`config.mk`:
```
export PLATFORM = ihp-sg13g2
export DESIGN_NAME = load_store_unit
export DESIGN_NICKNAME = d
export VERILOG_FILES = /design/src/rtl/load_store_unit.sv
export SDC_FILE = /design/constraint.sdc
export NUM_CORES = 1
export LEC_CHECK = 0
export ABC_AREA = 1
export BUFFER_PORTS_ARGS = -buffer_cell sg13g2_buf_2
export CORE_UTILIZATION = 52
export CTS_CLUSTER_SIZE = 5
export DETAILED_ROUTE_END_ITERATION = 8
export PLACE_DENSITY = 0.91
export SYNTH_ARGS = -nofsm -noshare
export SYNTH_HDL_FRONTEND = slang
export SYNTH_SLANG_ARGS = --single-unit
```
`constraint.sdc`:
```
create_clock -name clk -period 2.7 [get_ports clk]
set_input_delay 0.135 -clock clk [delete_from_list [all_inputs] [get_ports clk]]
set_output_delay 0.135 -clock clk [all_outputs]
set_load 0.05 [all_outputs]
```
`src/rtl/load_store_unit.sv`:
```
// Memory-phase unit for RV32I loads and stores. It turns byte, halfword and word
// accesses into word-aligned req/ack bus transfers and returns extended load data.
module load_store_unit #(
    parameter int TIMEOUT = 16
) (
    input  logic        clk,
    input  logic        rst,
    input  logic        start_load,
    input  logic        start_store,
    input  logic [2:0]  funct3,
    input  logic [31:0] addr,
    input  logic [31:0] store_data,
    output logic        busy,
    output logic        done,
    output logic        fault,
    output logic [31:0] load_data,
    output logic        mem_req,
    output logic        mem_we,
    output logic [31:0] mem_addr,
    output logic [3:0]  mem_wstrb,
    output logic [31:0] mem_wdata,
    input  logic [31:0] mem_rdata,
    input  logic        mem_ack
);

    typedef enum logic [1:0] {ST_IDLE, ST_REQ, ST_DONE} state_t;

    localparam logic [2:0] F3_B  = 3'b000;
    localparam logic [2:0] F3_H  = 3'b001;
    localparam logic [2:0] F3_W  = 3'b010;
    localparam logic [2:0] F3_BU = 3'b100;
    localparam logic [2:0] F3_HU = 3'b101;
    localparam logic [7:0] TIMEOUT_LAST = 8'(TIMEOUT - 1);

    state_t      state_reg, state_next;
    logic [7:0]  count_reg, count_next;
    logic [2:0]  funct3_reg, funct3_next;
    logic [1:0]  addr_lo_reg, addr_lo_next;
    logic        is_store_reg, is_store_next;

    logic        busy_reg, busy_next;
    logic        done_reg, done_next;
    logic        fault_reg, fault_next;
    logic [31:0] load_data_reg, load_data_next;
    logic        mem_req_reg, mem_req_next;
    logic        mem_we_reg, mem_we_next;
    logic [31:0] mem_addr_reg, mem_addr_next;
    logic [3:0]  mem_wstrb_reg, mem_wstrb_next;
    logic [31:0] mem_wdata_reg, mem_wdata_next;

    logic        start;
    logic        misaligned;
    logic        illegal;
    logic        timeout_hit;
    logic [3:0]  lane_strb;
    logic [31:0] lane_wdata;
    logic [31:0] shifted;
    logic [31:0] extracted;

    assign start       = start_store | start_load;
    assign misaligned  = (((funct3 == F3_H) || (funct3 == F3_HU)) && addr[0]) ||
                         ((funct3 == F3_W) && (addr[1:0] != 2'b00));
    // 011/110/111 never decode; unsigned variants only make sense for loads
    assign illegal     = (funct3 == 3'b011) || (funct3[2] && funct3[1]) ||
                         (start_store && funct3[2]);
    assign timeout_hit = (count_reg == TIMEOUT_LAST);

    always_comb begin
        lane_strb  = 4'b1111;
        lane_wdata = store_data;
        case (funct3[1:0])
            2'b00: begin
                lane_strb  = 4'b0001 << addr[1:0];
                lane_wdata = {4{store_data[7:0]}};
            end
            2'b01: begin
                lane_strb  = 4'b0011 << {addr[1], 1'b0};
                lane_wdata = {2{store_data[15:0]}};
            end
            default: ;
        endcase
    end

    assign shifted = mem_rdata >> {addr_lo_reg, 3'b000};

    always_comb begin
        extracted = mem_rdata;
        case (funct3_reg)
            F3_B:    extracted = {{24{shifted[7]}}, shifted[7:0]};
            F3_BU:   extracted = {24'h0, shifted[7:0]};
            F3_H:    extracted = {{16{shifted[15]}}, shifted[15:0]};
            F3_HU:   extracted = {16'h0, shifted[15:0]};
            default: extracted = mem_rdata;
        endcase
    end

    // State register
    always_ff @(posedge clk or posedge rst) begin
        if (rst) begin
            state_reg <= ST_IDLE;
        end else begin
            state_reg <= state_next;
        end
    end

    // Next-state logic
    always_comb begin
        state_next = state_reg;
        case (state_reg)
            ST_IDLE: begin
                if (start) begin
                    state_next = (misaligned || illegal) ? ST_DONE : ST_REQ;
                end
            end
            ST_REQ: begin
                if (mem_ack || timeout_hit) begin
                    state_next = ST_DONE;
                end
            end
            default: state_next = ST_IDLE;
        endcase
    end

    // Output logic: computes the next value of every registered output
    always_comb begin
        count_next     = count_reg;
        funct3_next    = funct3_reg;
        addr_lo_next   = addr_lo_reg;
        is_store_next  = is_store_reg;
        busy_next      = busy_reg;
        done_next      = 1'b0;
        fault_next     = 1'b0;
        load_data_next = load_data_reg;
        mem_req_next   = mem_req_reg;
        mem_we_next    = mem_we_reg;
        mem_addr_next  = mem_addr_reg;
        mem_wstrb_next = mem_wstrb_reg;
        mem_wdata_next = mem_wdata_reg;
        case (state_reg)
            ST_IDLE: begin
                if (start) begin
                    funct3_next   = funct3;
                    addr_lo_next  = addr[1:0];
                    is_store_next = start_store;
                    if (misaligned || illegal) begin
                        done_next  = 1'b1;
                        fault_next = 1'b1;
                    end else begin
                        busy_next      = 1'b1;
                        mem_req_next   = 1'b1;
                        mem_we_next    = start_store;
                        mem_addr_next  = {addr[31:2], 2'b00};
                        mem_wstrb_next = start_store ? lane_strb : 4'b0000;
                        mem_wdata_next = lane_wdata;
                        count_next     = 8'd0;
                    end
                end
            end
            ST_REQ: begin
                if (mem_ack || timeout_hit) begin
                    busy_next    = 1'b0;
                    mem_req_next = 1'b0;
                    mem_we_next  = 1'b0;
                    done_next    = 1'b1;
                    fault_next   = !mem_ack;
                    if (mem_ack && !is_store_reg) begin
                        load_data_next = extracted;
                    end
                end else begin
                    count_next = count_reg + 8'd1;
                end
            end
            default: ;
        endcase
    end

    always_ff @(posedge clk or posedge rst) begin
        if (rst) begin
            count_reg     <= 8'd0;
            funct3_reg    <= 3'd0;
            addr_lo_reg   <= 2'd0;
            is_store_reg  <= 1'b0;
            busy_reg      <= 1'b0;
            done_reg      <= 1'b0;
            fault_reg     <= 1'b0;
            load_data_reg <= 32'd0;
            mem_req_reg   <= 1'b0;
            mem_we_reg    <= 1'b0;
            mem_addr_reg  <= 32'd0;
            mem_wstrb_reg <= 4'd0;
            mem_wdata_reg <= 32'd0;
        end else begin
            count_reg     <= count_next;
            funct3_reg    <= funct3_next;
            addr_lo_reg   <= addr_lo_next;
            is_store_reg  <= is_store_next;
            busy_reg      <= busy_next;
            done_reg      <= done_next;
            fault_reg     <= fault_next;
            load_data_reg <= load_data_next;
            mem_req_reg   <= mem_req_next;
            mem_we_reg    <= mem_we_next;
            mem_addr_reg  <= mem_addr_next;
            mem_wstrb_reg <= mem_wstrb_next;
            mem_wdata_reg <= mem_wdata_next;
        end
    end

    assign busy      = busy_reg;
    assign done      = done_reg;
    assign fault     = fault_reg;
    assign load_data = load_data_reg;
    assign mem_req   = mem_req_reg;
    assign mem_we    = mem_we_reg;
    assign mem_addr  = mem_addr_reg;
    assign mem_wstrb = mem_wstrb_reg;
    assign mem_wdata = mem_wdata_reg;

endmodule

```
==> results.cfg, run 1 <==
[yosys]
synth_area_sq_um = 10900
synth.top_cell.area_share_pct = 53.2
synth-seq-cells = 118
synthTopCellsByArea = dfrbpq_1 53%, nand2_1 8.2%, mux2_1 6.3%
ys_seq_area_share_pct = 53.2
ys.flop_type = dfrbpq_1
syn_area_per_cell_sq_um = 16.7
yosysWarnings = 1
synth.distinct_cells = 30
postSynthCellCount = 649
synth_area_leader_cell = dfrbpq_1

[clock_tree]
clkSinkCount = 118
tritoncts = built
ctsHoldBuffers = 55
cts_setup_buffers = 0
cts-resized-gates = 0
cts_root_buffer = buf_8
cts_buffers = 49
cts.path.max_buffers = 3
clock_latency_ns = 0.36
clk_pin_slew_ns = 0.02
htreeDepth = 5

[critical_path]
crit_arrival_ns = 1.83
crit_type = register to register
worstSetupStartpointType = register
endpoint_kind = register
cp_max_fo = 8
required_ns = 2.93

[drt]
drc = 0
num_vias = 5739
firstDrtPassIters = 5
wl_per_cell_um = 27.9
via_per_inst = 5.78
ant_nets = 0
drt_iter0_markers = 388
routed_wl_um = 27700

[final_layout]
syn2layout_area_growth_pct = 38.4
final_common_cell = buf_2
drive_gt1_share_pct = 29.9
diodes = 0
fin_nets = 1089
final_cell_mix = 207 x buf_2, 123 x nand2_1, 118 x dfrbpq_1
fillers = 791
fin_area_sq_um = 15000

[flow_run]
maxCapViolations = 0

[floorplanning]
fp.dieArea_sq_um = 32200
fp-row-count = 37
tap_cells = 0
initial_utilization_pct = 53.9
core_area_sq_um = 20100
die_y_um = 180
io-pin-count = 209
die_x_um = 180

[global_route]
antenna_found_initial = 0
grt_max_degree = 17
track_usage_pct = 11.3
grt_pass1_vias = 5812
grt_pass1_wl_um = 41200
overflow = 0

[timing]
worstMarginPinSlew_ns = 0.363
slew_viol_final = 0
rsz0062_at_grt = no
drv_fanout = 1
fin_crit_sh_pct = 59.2
slew_headroom_pct = 85.5
min_period_ns = 1.60
fin_skew_ns = 0.00579
fmax_mhz = 626
finalHoldViolations = 0
finalSetupViolCount = 0
setup_tns_ns = 0

[run_status]
violations = fanout limit
status = finished, violations left

[placed_design]
portBuffers = 206
placed_area_sq_um = 12600
dp_hpwl_um = 19600
finalWeightedCongestion = 0.594

[power_and_ir_drop]
power.density_nw_per_um2 = 616
irDropWorstVdd_mv = 17.8
power_mw = 9.27
p_leak_nw = 472

[min_path]
min_path_type = input port to register
## worst paths after layout
| path | end | cells after the start | slack, ns | startpoint |
|---|---|---|---|---|
| hold reg to reg | mem_wdata[31]$_DFFE_PP0P_ | 2 | 0.29 | mem_wdata[31]$_DFFE_PP0P_ |
| setup / recovery | mem_addr[5]$_DFFE_PP0P_ | 7 | 1.10 | state_reg[1]$_DFFE_PP0P_ |
| max in group asynchronous | count_reg[5]$_DFFE_PP0P_ | 5 | 1.84 | rst |
| setup reg to reg | mem_addr[5]$_DFFE_PP0P_ | 7 | 1.10 | state_reg[1]$_DFFE_PP0P_ |
| hold / removal | load_data[7]$_DFFE_PP0P_ | 3 | 0.009 | mem_rdata[7] |
| min in group asynchronous | mem_addr[9]$_DFFE_PP0P_ | 2 | 0.17 | rst |
## power breakdown
part,internal (mW),switching [mW]
combinational,0.937,2.11
clock,1.76,0.696
sequential,3.44,0.323
## cells in the mapped netlist, types with 2 or more instances
cell	count
a21o_1	8
a21oi_1	54
a22oi_1	8
buf_1	11
buf_16	2
buf_2	6
buf_4	8
buf_8	11
dfrbpq_1	118
inv_1	46
inv_2	5
mux2_1	38
nand2_1	123
nand2_2	7
nand2b_1	20
nand3_1	16
nand3b_1	2
nor2_1	54
nor2_2	22
nor2b_2	2
nor3_1	9
o21ai_1	71
## worst max-delay path: stages, from the launching register on
cell,delay (ns)
dfrbpq_1,0.20
nor2_2,0.07
nor2b_2,0.19
nand3_1,0.26
buf_1,0.20
buf_1,0.17
buf_1,0.21
mux2_1,0.18
## final cells by class
cell class	count	area (sq um)	share of cell area [%]
inverter	53	339	2.26
clock inverter	10	54.4	0.362
tie	2	14.5	0.0965
clock buffer	49	1500	10.0
timing repair buffer	322	3210	21.4
sequential	118	5780	38.4
multi-input combinational	439	4140	27.5
## stage by stage
stage | util (%) | setup WS (ns) | hold WS, ns | instances
3_3_place_gp | 62.5 | 1.24 | 0.276 | 879
6_report | 74.7 | 1.10 | 0.00898 | 993
5_1_grt | 74.7 | 0.987 | 0.0153 | 993
4_1_cts | 74.7 | 1.11 | 0.00341 | 993
2_1_floorplan | - | 0.335 | 0.217 | 650
3_5_place_dp | 62.5 | 1.17 | 0.283 | 879
## kinds of logic after synthesis
logic type	after synthesis	share of synthesized area (%)
other	1	0.0668
AOI/OAI and AO/OA	142	12.3
buffers and inverters	91	8.65
and+or+nand+nor	259	19.4
DFF	118	53.2
muxes	38	6.35
## routing by layer
| metal | routed length [um] | GRT usage, % | vias to the layer above |
|---|---|---|---|
| Metal5 | 34 | 0 | - |
| Metal1 | - | - | 2892 |
| Metal4 | 1530 | 0.813 | 4 |
| Metal2 | 14300 | 28.8 | 2596 |
| Metal3 | 11800 | 17.0 | 247 |
Power figures use the tool's default switching activity.
==> inputs of run 2 (changes only) <==
==> constraint.sdc (replaced) <==
create_clock -name clk -period 1.5 [get_ports clk]
set_input_delay 0.075 -clock clk [delete_from_list [all_inputs] [get_ports clk]]
set_output_delay 0.075 -clock clk [all_outputs]
set_load 0.05 [all_outputs]
==> run 2 against run 1 <==
Net effect:
- the flow still finishes with violations (fanout limit)
- design area increased by 2.7%
- largest power group unchanged
- critical path depth rose by 3
- first-iteration DRC count grew 20%
- critical endpoint is now mem_wdata[30]$_DFFE_PP0P_
- highest routed layer unchanged
==> results.cfg, run 2 (synthesis results as in run 1) <==
[power_and_ir_drop]
power_mw = 16.9
power.density_nw_per_um2 = 1090
irDropWorstVdd_mv = 13.5
p_leak_nw = 454

[floorplanning]
initial_utilization_pct = 53.9
io-pin-count = 209
fp-row-count = 37
core_area_sq_um = 20100
fp.dieArea_sq_um = 32200
die_x_um = 180
die_y_um = 180
tap_cells = 0

[clock_tree]
cts_buffers = 49
clock_latency_ns = 0.36
htreeDepth = 5
tritoncts = built
clk_pin_slew_ns = 0.03
cts_root_buffer = buf_8
clkSinkCount = 118
cts.path.max_buffers = 3

[timing]
slew_headroom_pct = 83.9
fin_skew_ns = 0.00676
worstMarginPinSlew_ns = 0.403
fin_ws_ns = 0.0709
drv_fanout = 1
min_period_ns = 1.43
rsz0062_at_grt = no
fin_crit_sh_pct = 95.3
finalHoldViolations = 0
setup_tns_ns = 0
finalSetupViolCount = 0
slew_viol_final = 0
fmax_mhz = 700

[global_route]
grt_max_degree = 17
grt_pass1_wl_um = 44500
track_usage_pct = 12.3
overflow = 0
grt_pass1_vias = 6170
antenna_found_initial = 0

[drt]
via_per_inst = 6.03
num_vias = 6178
drc = 0
firstDrtPassIters = 4
wl_per_cell_um = 29.4
routed_wl_um = 30100
drt_iter0_markers = 465
ant_nets = 0

[run_status]
status = finished, violations left
violations = fanout limit

[final_layout]
diodes = 0
final_cell_mix = 209 x buf_2, 123 x nand2_1, 118 x dfrbpq_1
syn2layout_area_growth_pct = 42.2
drive_gt1_share_pct = 29.7
final_common_cell = buf_2
fin_nets = 1120
fin_area_sq_um = 15400

[critical_path]
required_ns = 1.73
regToRegStartpoint = state_reg[1]$_DFFE_PP0P_
crit_type = input port to register
crit_arrival_ns = 1.66
cp_max_fo = 8
endpoint_kind = register
crit_start = funct3[0]
worstSetupStartpointType = input port

[placed_design]
place_ws_ns = 0.105
placed_area_sq_um = 12700
portBuffers = 206
dp_hpwl_um = 19800
finalWeightedCongestion = 0.604

[flow_run]
maxCapViolations = 0

[min_path]
min_path_type = input port to register
hold_start = mem_rdata[30]
-- run 2: changes by cell type in the layout (fill, tap and decap cells not counted), sizes merged --
cell,change
buf,+14
dlygate4sd3,+17
-- run 2: routing by layer --
layer	up-vias	wire (um)	GRT usage, %	share of wire, %
Metal3	389	12000	17.5	40
Metal4	10	2710	1.88	9.0
Metal2	2822	15300	31.4	51
Metal1	2957	-	-	-
Metal5	-	125	0	0.41
-- run 2: final timing paths --
kind	endpoint	slack (ns)	cells past startpoint
setup / recovery	mem_wdata[30]$_DFFE_PP0P_	0.07	10
hold / removal	load_data[30]$_DFFE_PP0P_	0.03	5
setup reg to reg	mem_wdata[13]$_DFFE_PP0P_	0.14	8
hold reg to reg	mem_wstrb[2]$_DFFE_PP0P_	0.29	2
max in group asynchronous	mem_wdata[17]$_DFFE_PP0P_	0.98	4
min in group asynchronous	mem_addr[13]$_DFFE_PP0P_	0.14	3
-- run 2: final cells by class --
| cell class | count | area [sq um] |
|---|---|---|
| inverter | 53 | 343 |
| timing repair buffer | 353 | 3620 |
| sequential | 118 | 5780 |
| fill | 752 | 4690 |
| clock inverter | 10 | 54.4 |
| multi-input combinational | 439 | 4140 |
| clock buffer | 49 | 1500 |
| tie | 2 | 14.5 |
-- run 2: per-stage QoR --
step | util [%] | instances | hold slack, ns
after global routing | 76.7 | 1024 | 0.0138
after global placement | 62.9 | 890 | 0.249
after floorplan | - | 650 | 0.157
final | 76.7 | 1024 | 0.0299
after CTS | 76.5 | 1021 | 0.00905
after detailed placement | 62.9 | 890 | 0.250
-- run 2: timing repair --
| item | 4_1_cts | 5_1_grt |
|---|---|---|
| setup buffers | 0 | 3 |
| gates resized for setup | 0 | 1 |
| hold buffers | 72 | 0 |
| endpoints found under the setup margin | 0 | 29 |
| hold endpoints to repair | 80 | 0 |
-- run 2: critical path, cell delays in order --
cell and delay, ns:
dlygate4sd3_1 0.37, buf_2 0.09, inv_1 0.08, nand2_1 0.16, inv_2 0.12, nand2_1 0.13, nand2_1 0.08, a21oi_1 0.05
dlygate4sd3_1 0.42, o21ai_1 0.08
-- run 2: report_power, final --
part / total, mW / internal [mW] / switching (mW)
logic: 5.60 / 1.73 / 3.87
clock network: 4.46 / 3.17 / 1.29
registers: 6.81 / 6.20 / 0.611
==> inputs of run 3 (changes only) <==
--- a/config.mk
+++ b/config.mk
@@ -7,10 +7,11 @@
 export LEC_CHECK = 0
 export ABC_AREA = 1
 export BUFFER_PORTS_ARGS = -buffer_cell sg13g2_buf_2
-export CORE_UTILIZATION = 52
+export CORE_UTILIZATION = 53
+export CTS_BUF_LIST = sg13g2_buf_8
 export CTS_CLUSTER_SIZE = 5
 export DETAILED_ROUTE_END_ITERATION = 8
-export PLACE_DENSITY = 0.91
+export PLACE_DENSITY = 0.92
 export SYNTH_ARGS = -nofsm -noshare
 export SYNTH_HDL_FRONTEND = slang
 export SYNTH_SLANG_ARGS = --single-unit
==> run 3 against run 2 <==
Net effect:
- the flow still finishes with violations (fanout limit)
- highest routed layer is now Metal4
- sequential share of layout area rose by 1.7 points
- count of clock-buffer cells in the layout stayed put
- register-to-register slack improved by 0.06 ns
- largest power group unchanged
- flip-flop and latch count is the same
- clock power decreased by 21%
- design area fell by 4.5%
- critical endpoint is now mem_wdata[22]$_DFFE_PP0P_
- setup slack improved by 0.076 ns
- non-clock buffer count decreased by 20
- global-route usage down 1.0 points
==> results.cfg, run 3 (synthesis results as in run 1) <==
[run_status]
status = finished, violations left
violations = fanout limit

[floorplanning]
fp.dieArea_sq_um = 31700
die_y_um = 178
core_area_sq_um = 19900
fp-row-count = 37
die_x_um = 178
initial_utilization_pct = 54.5
io-pin-count = 209
tap_cells = 0

[timing]
fmax_mhz = 739
drv_fanout = 1
fin_skew_ns = 0.00733
setup_tns_ns = 0
finalHoldViolations = 0
rsz0062_at_grt = no
slew_headroom_pct = 84.1
worstMarginPinSlew_ns = 0.398
hold_slack_ns = 0.0190
slew_viol_final = 0
finalSetupViolCount = 0
fin_ws_ns = 0.147
fin_crit_sh_pct = 90.2
min_period_ns = 1.35

[clock_tree]
tritoncts = built
cts_root_buffer = buf_8
cts.path.max_buffers = 3
cts_buffers = 49
cts-resized-gates = 0
clk_pin_slew_ns = 0.02
htreeDepth = 5
clkSinkCount = 118
clock_latency_ns = 0.29

[global_route]
track_usage_pct = 11.2
grt_pass1_wl_um = 40400
grt_max_degree = 17
antenna_found_initial = 0
grt_pass1_vias = 5816
overflow = 0

[placed_design]
place_ws_ns = 0.216
dp_hpwl_um = 20100
finalWeightedCongestion = 0.599
portBuffers = 206
placed_area_sq_um = 12700

[min_path]
min_path_type = input port to register
hold_start = store_data[14]
hold_path_depth = 3
whs_endpoint = mem_wdata[30]$_DFFE_PP0P_

[critical_path]
regToRegSetupSlack_ns = 0.20
r2r_end = mem_wdata[10]$_DFFE_PP0P_
endpoint_kind = register
cp_common_cell = buf_1
max_stage_delay_ns = 0.37
critPathSlowestCell = dlygate4sd3_1
crit_type = input port to register
crit_chain = dlygate4sd3_1 > buf_2 > nor2_1 > nor2b_2 > nand3_1 > buf_1 > buf_1 > buf_1 > nand2_1 > o21ai_1
worstSetupStartpointType = input port
regToRegStartpoint = state_reg[1]$_DFFE_PP0P_
cp_num_buf_inv = 5
rr_worst_depth = 8
cp_max_fo = 8
crit_arrival_ns = 1.50
cp_top_family = buffers and inverters
required_ns = 1.65

[power_and_ir_drop]
power.density_nw_per_um2 = 1070
irDropWorstVdd_mv = 16.7
p_leak_nw = 457
power_mw = 15.8

[drt]
drc = 0
routed_wl_um = 27100
wl_per_cell_um = 27.0
wl_metal2_um = 14400
routed-wl-metal3_um = 11700
firstDrtPassIters = 4
ant_nets = 0
via_per_inst = 5.72
num_vias = 5743
wl_metal4_um = 1140
drt_iter0_markers = 315

[final_layout]
diodes = 0
fillers = 841
final_cell_mix = 211 x buf_2, 123 x nand2_1, 118 x dfrbpq_1
fin_area_sq_um = 14800
drive_gt1_share_pct = 30.2
final_common_cell = buf_2
fin_nets = 1100
syn2layout_area_growth_pct = 35.9

[flow_run]
maxCapViolations = 0
[run 3: worst reg2reg max path, delay by kind of cell (launching register included)]
kind | cells | stage delay (ns)
flip-flops | 1 | 0.20
AND/OR/NAND/NOR | 3 | 0.38
AO/OA/AOI/OAI | 2 | 0.19
buffers and inverters | 3 | 0.42
[run 3: layer usage]
layer / vias up / share of wire [%] / track usage [%]
Metal2: 2629 / 53 / 28.3
Metal5: - / 0 / 0
Metal1: 2931 / - / -
Metal4: 0 / 4.2 / 0.428
Metal3: 183 / 43 / 17.3
[run 3: how the worst max path moves through the flow]
stage,end,from,depth (start not counted)
CTS,mem_wdata[22]$_DFFE_PP0P_,start_store,10
global placement,mem_wdata[8]$_DFFE_PP0P_,state_reg[1]$_DFFE_PP0P_,7
floorplan,addr_lo_reg[0]$_DFFE_PP0P_,rst,1
global route,mem_wdata[22]$_DFFE_PP0P_,start_store,10
finish,mem_wdata[22]$_DFFE_PP0P_,start_store,10
detailed placement,mem_wdata[10]$_DFFE_PP0P_,state_reg[1]$_DFFE_PP0P_,7
[run 3: stage by stage]
step / instances / utilization, %
floorplan: 650 / -
global placement: 894 / 63.8
detailed placement: 894 / 63.8
CTS: 1003 / 74.0
global route: 1004 / 74.0
finish: 1004 / 74.0
[run 3: repair_timing]
action | in CTS | in global routing
setup buffers | 0 | 0
hold buffers | 50 | 1
endpoints found under the hold margin | 50 | 1
[run 3: power breakdown]
group          total, mW  switching (mW)  internal, mW
logic               5.50            3.80          1.70
registers           6.78           0.580          6.20
clock network       3.52            1.12          2.40
total               15.8            5.50          10.3
[run 3: layout make-up]
| type | count | area (sq um) | area share (%) |
|---|---|---|---|
| Multi-Input combinational cell | 439 | 4140 | 28.0 |
| Tie cell | 2 | 14.5 | 0.0983 |
| Clock inverter | 10 | 54.4 | 0.369 |
| Clock buffer | 49 | 1160 | 7.83 |
| Inverter | 53 | 341 | 2.31 |
| Sequential cell | 118 | 5780 | 39.2 |
| Timing Repair Buffer | 333 | 3280 | 22.2 |
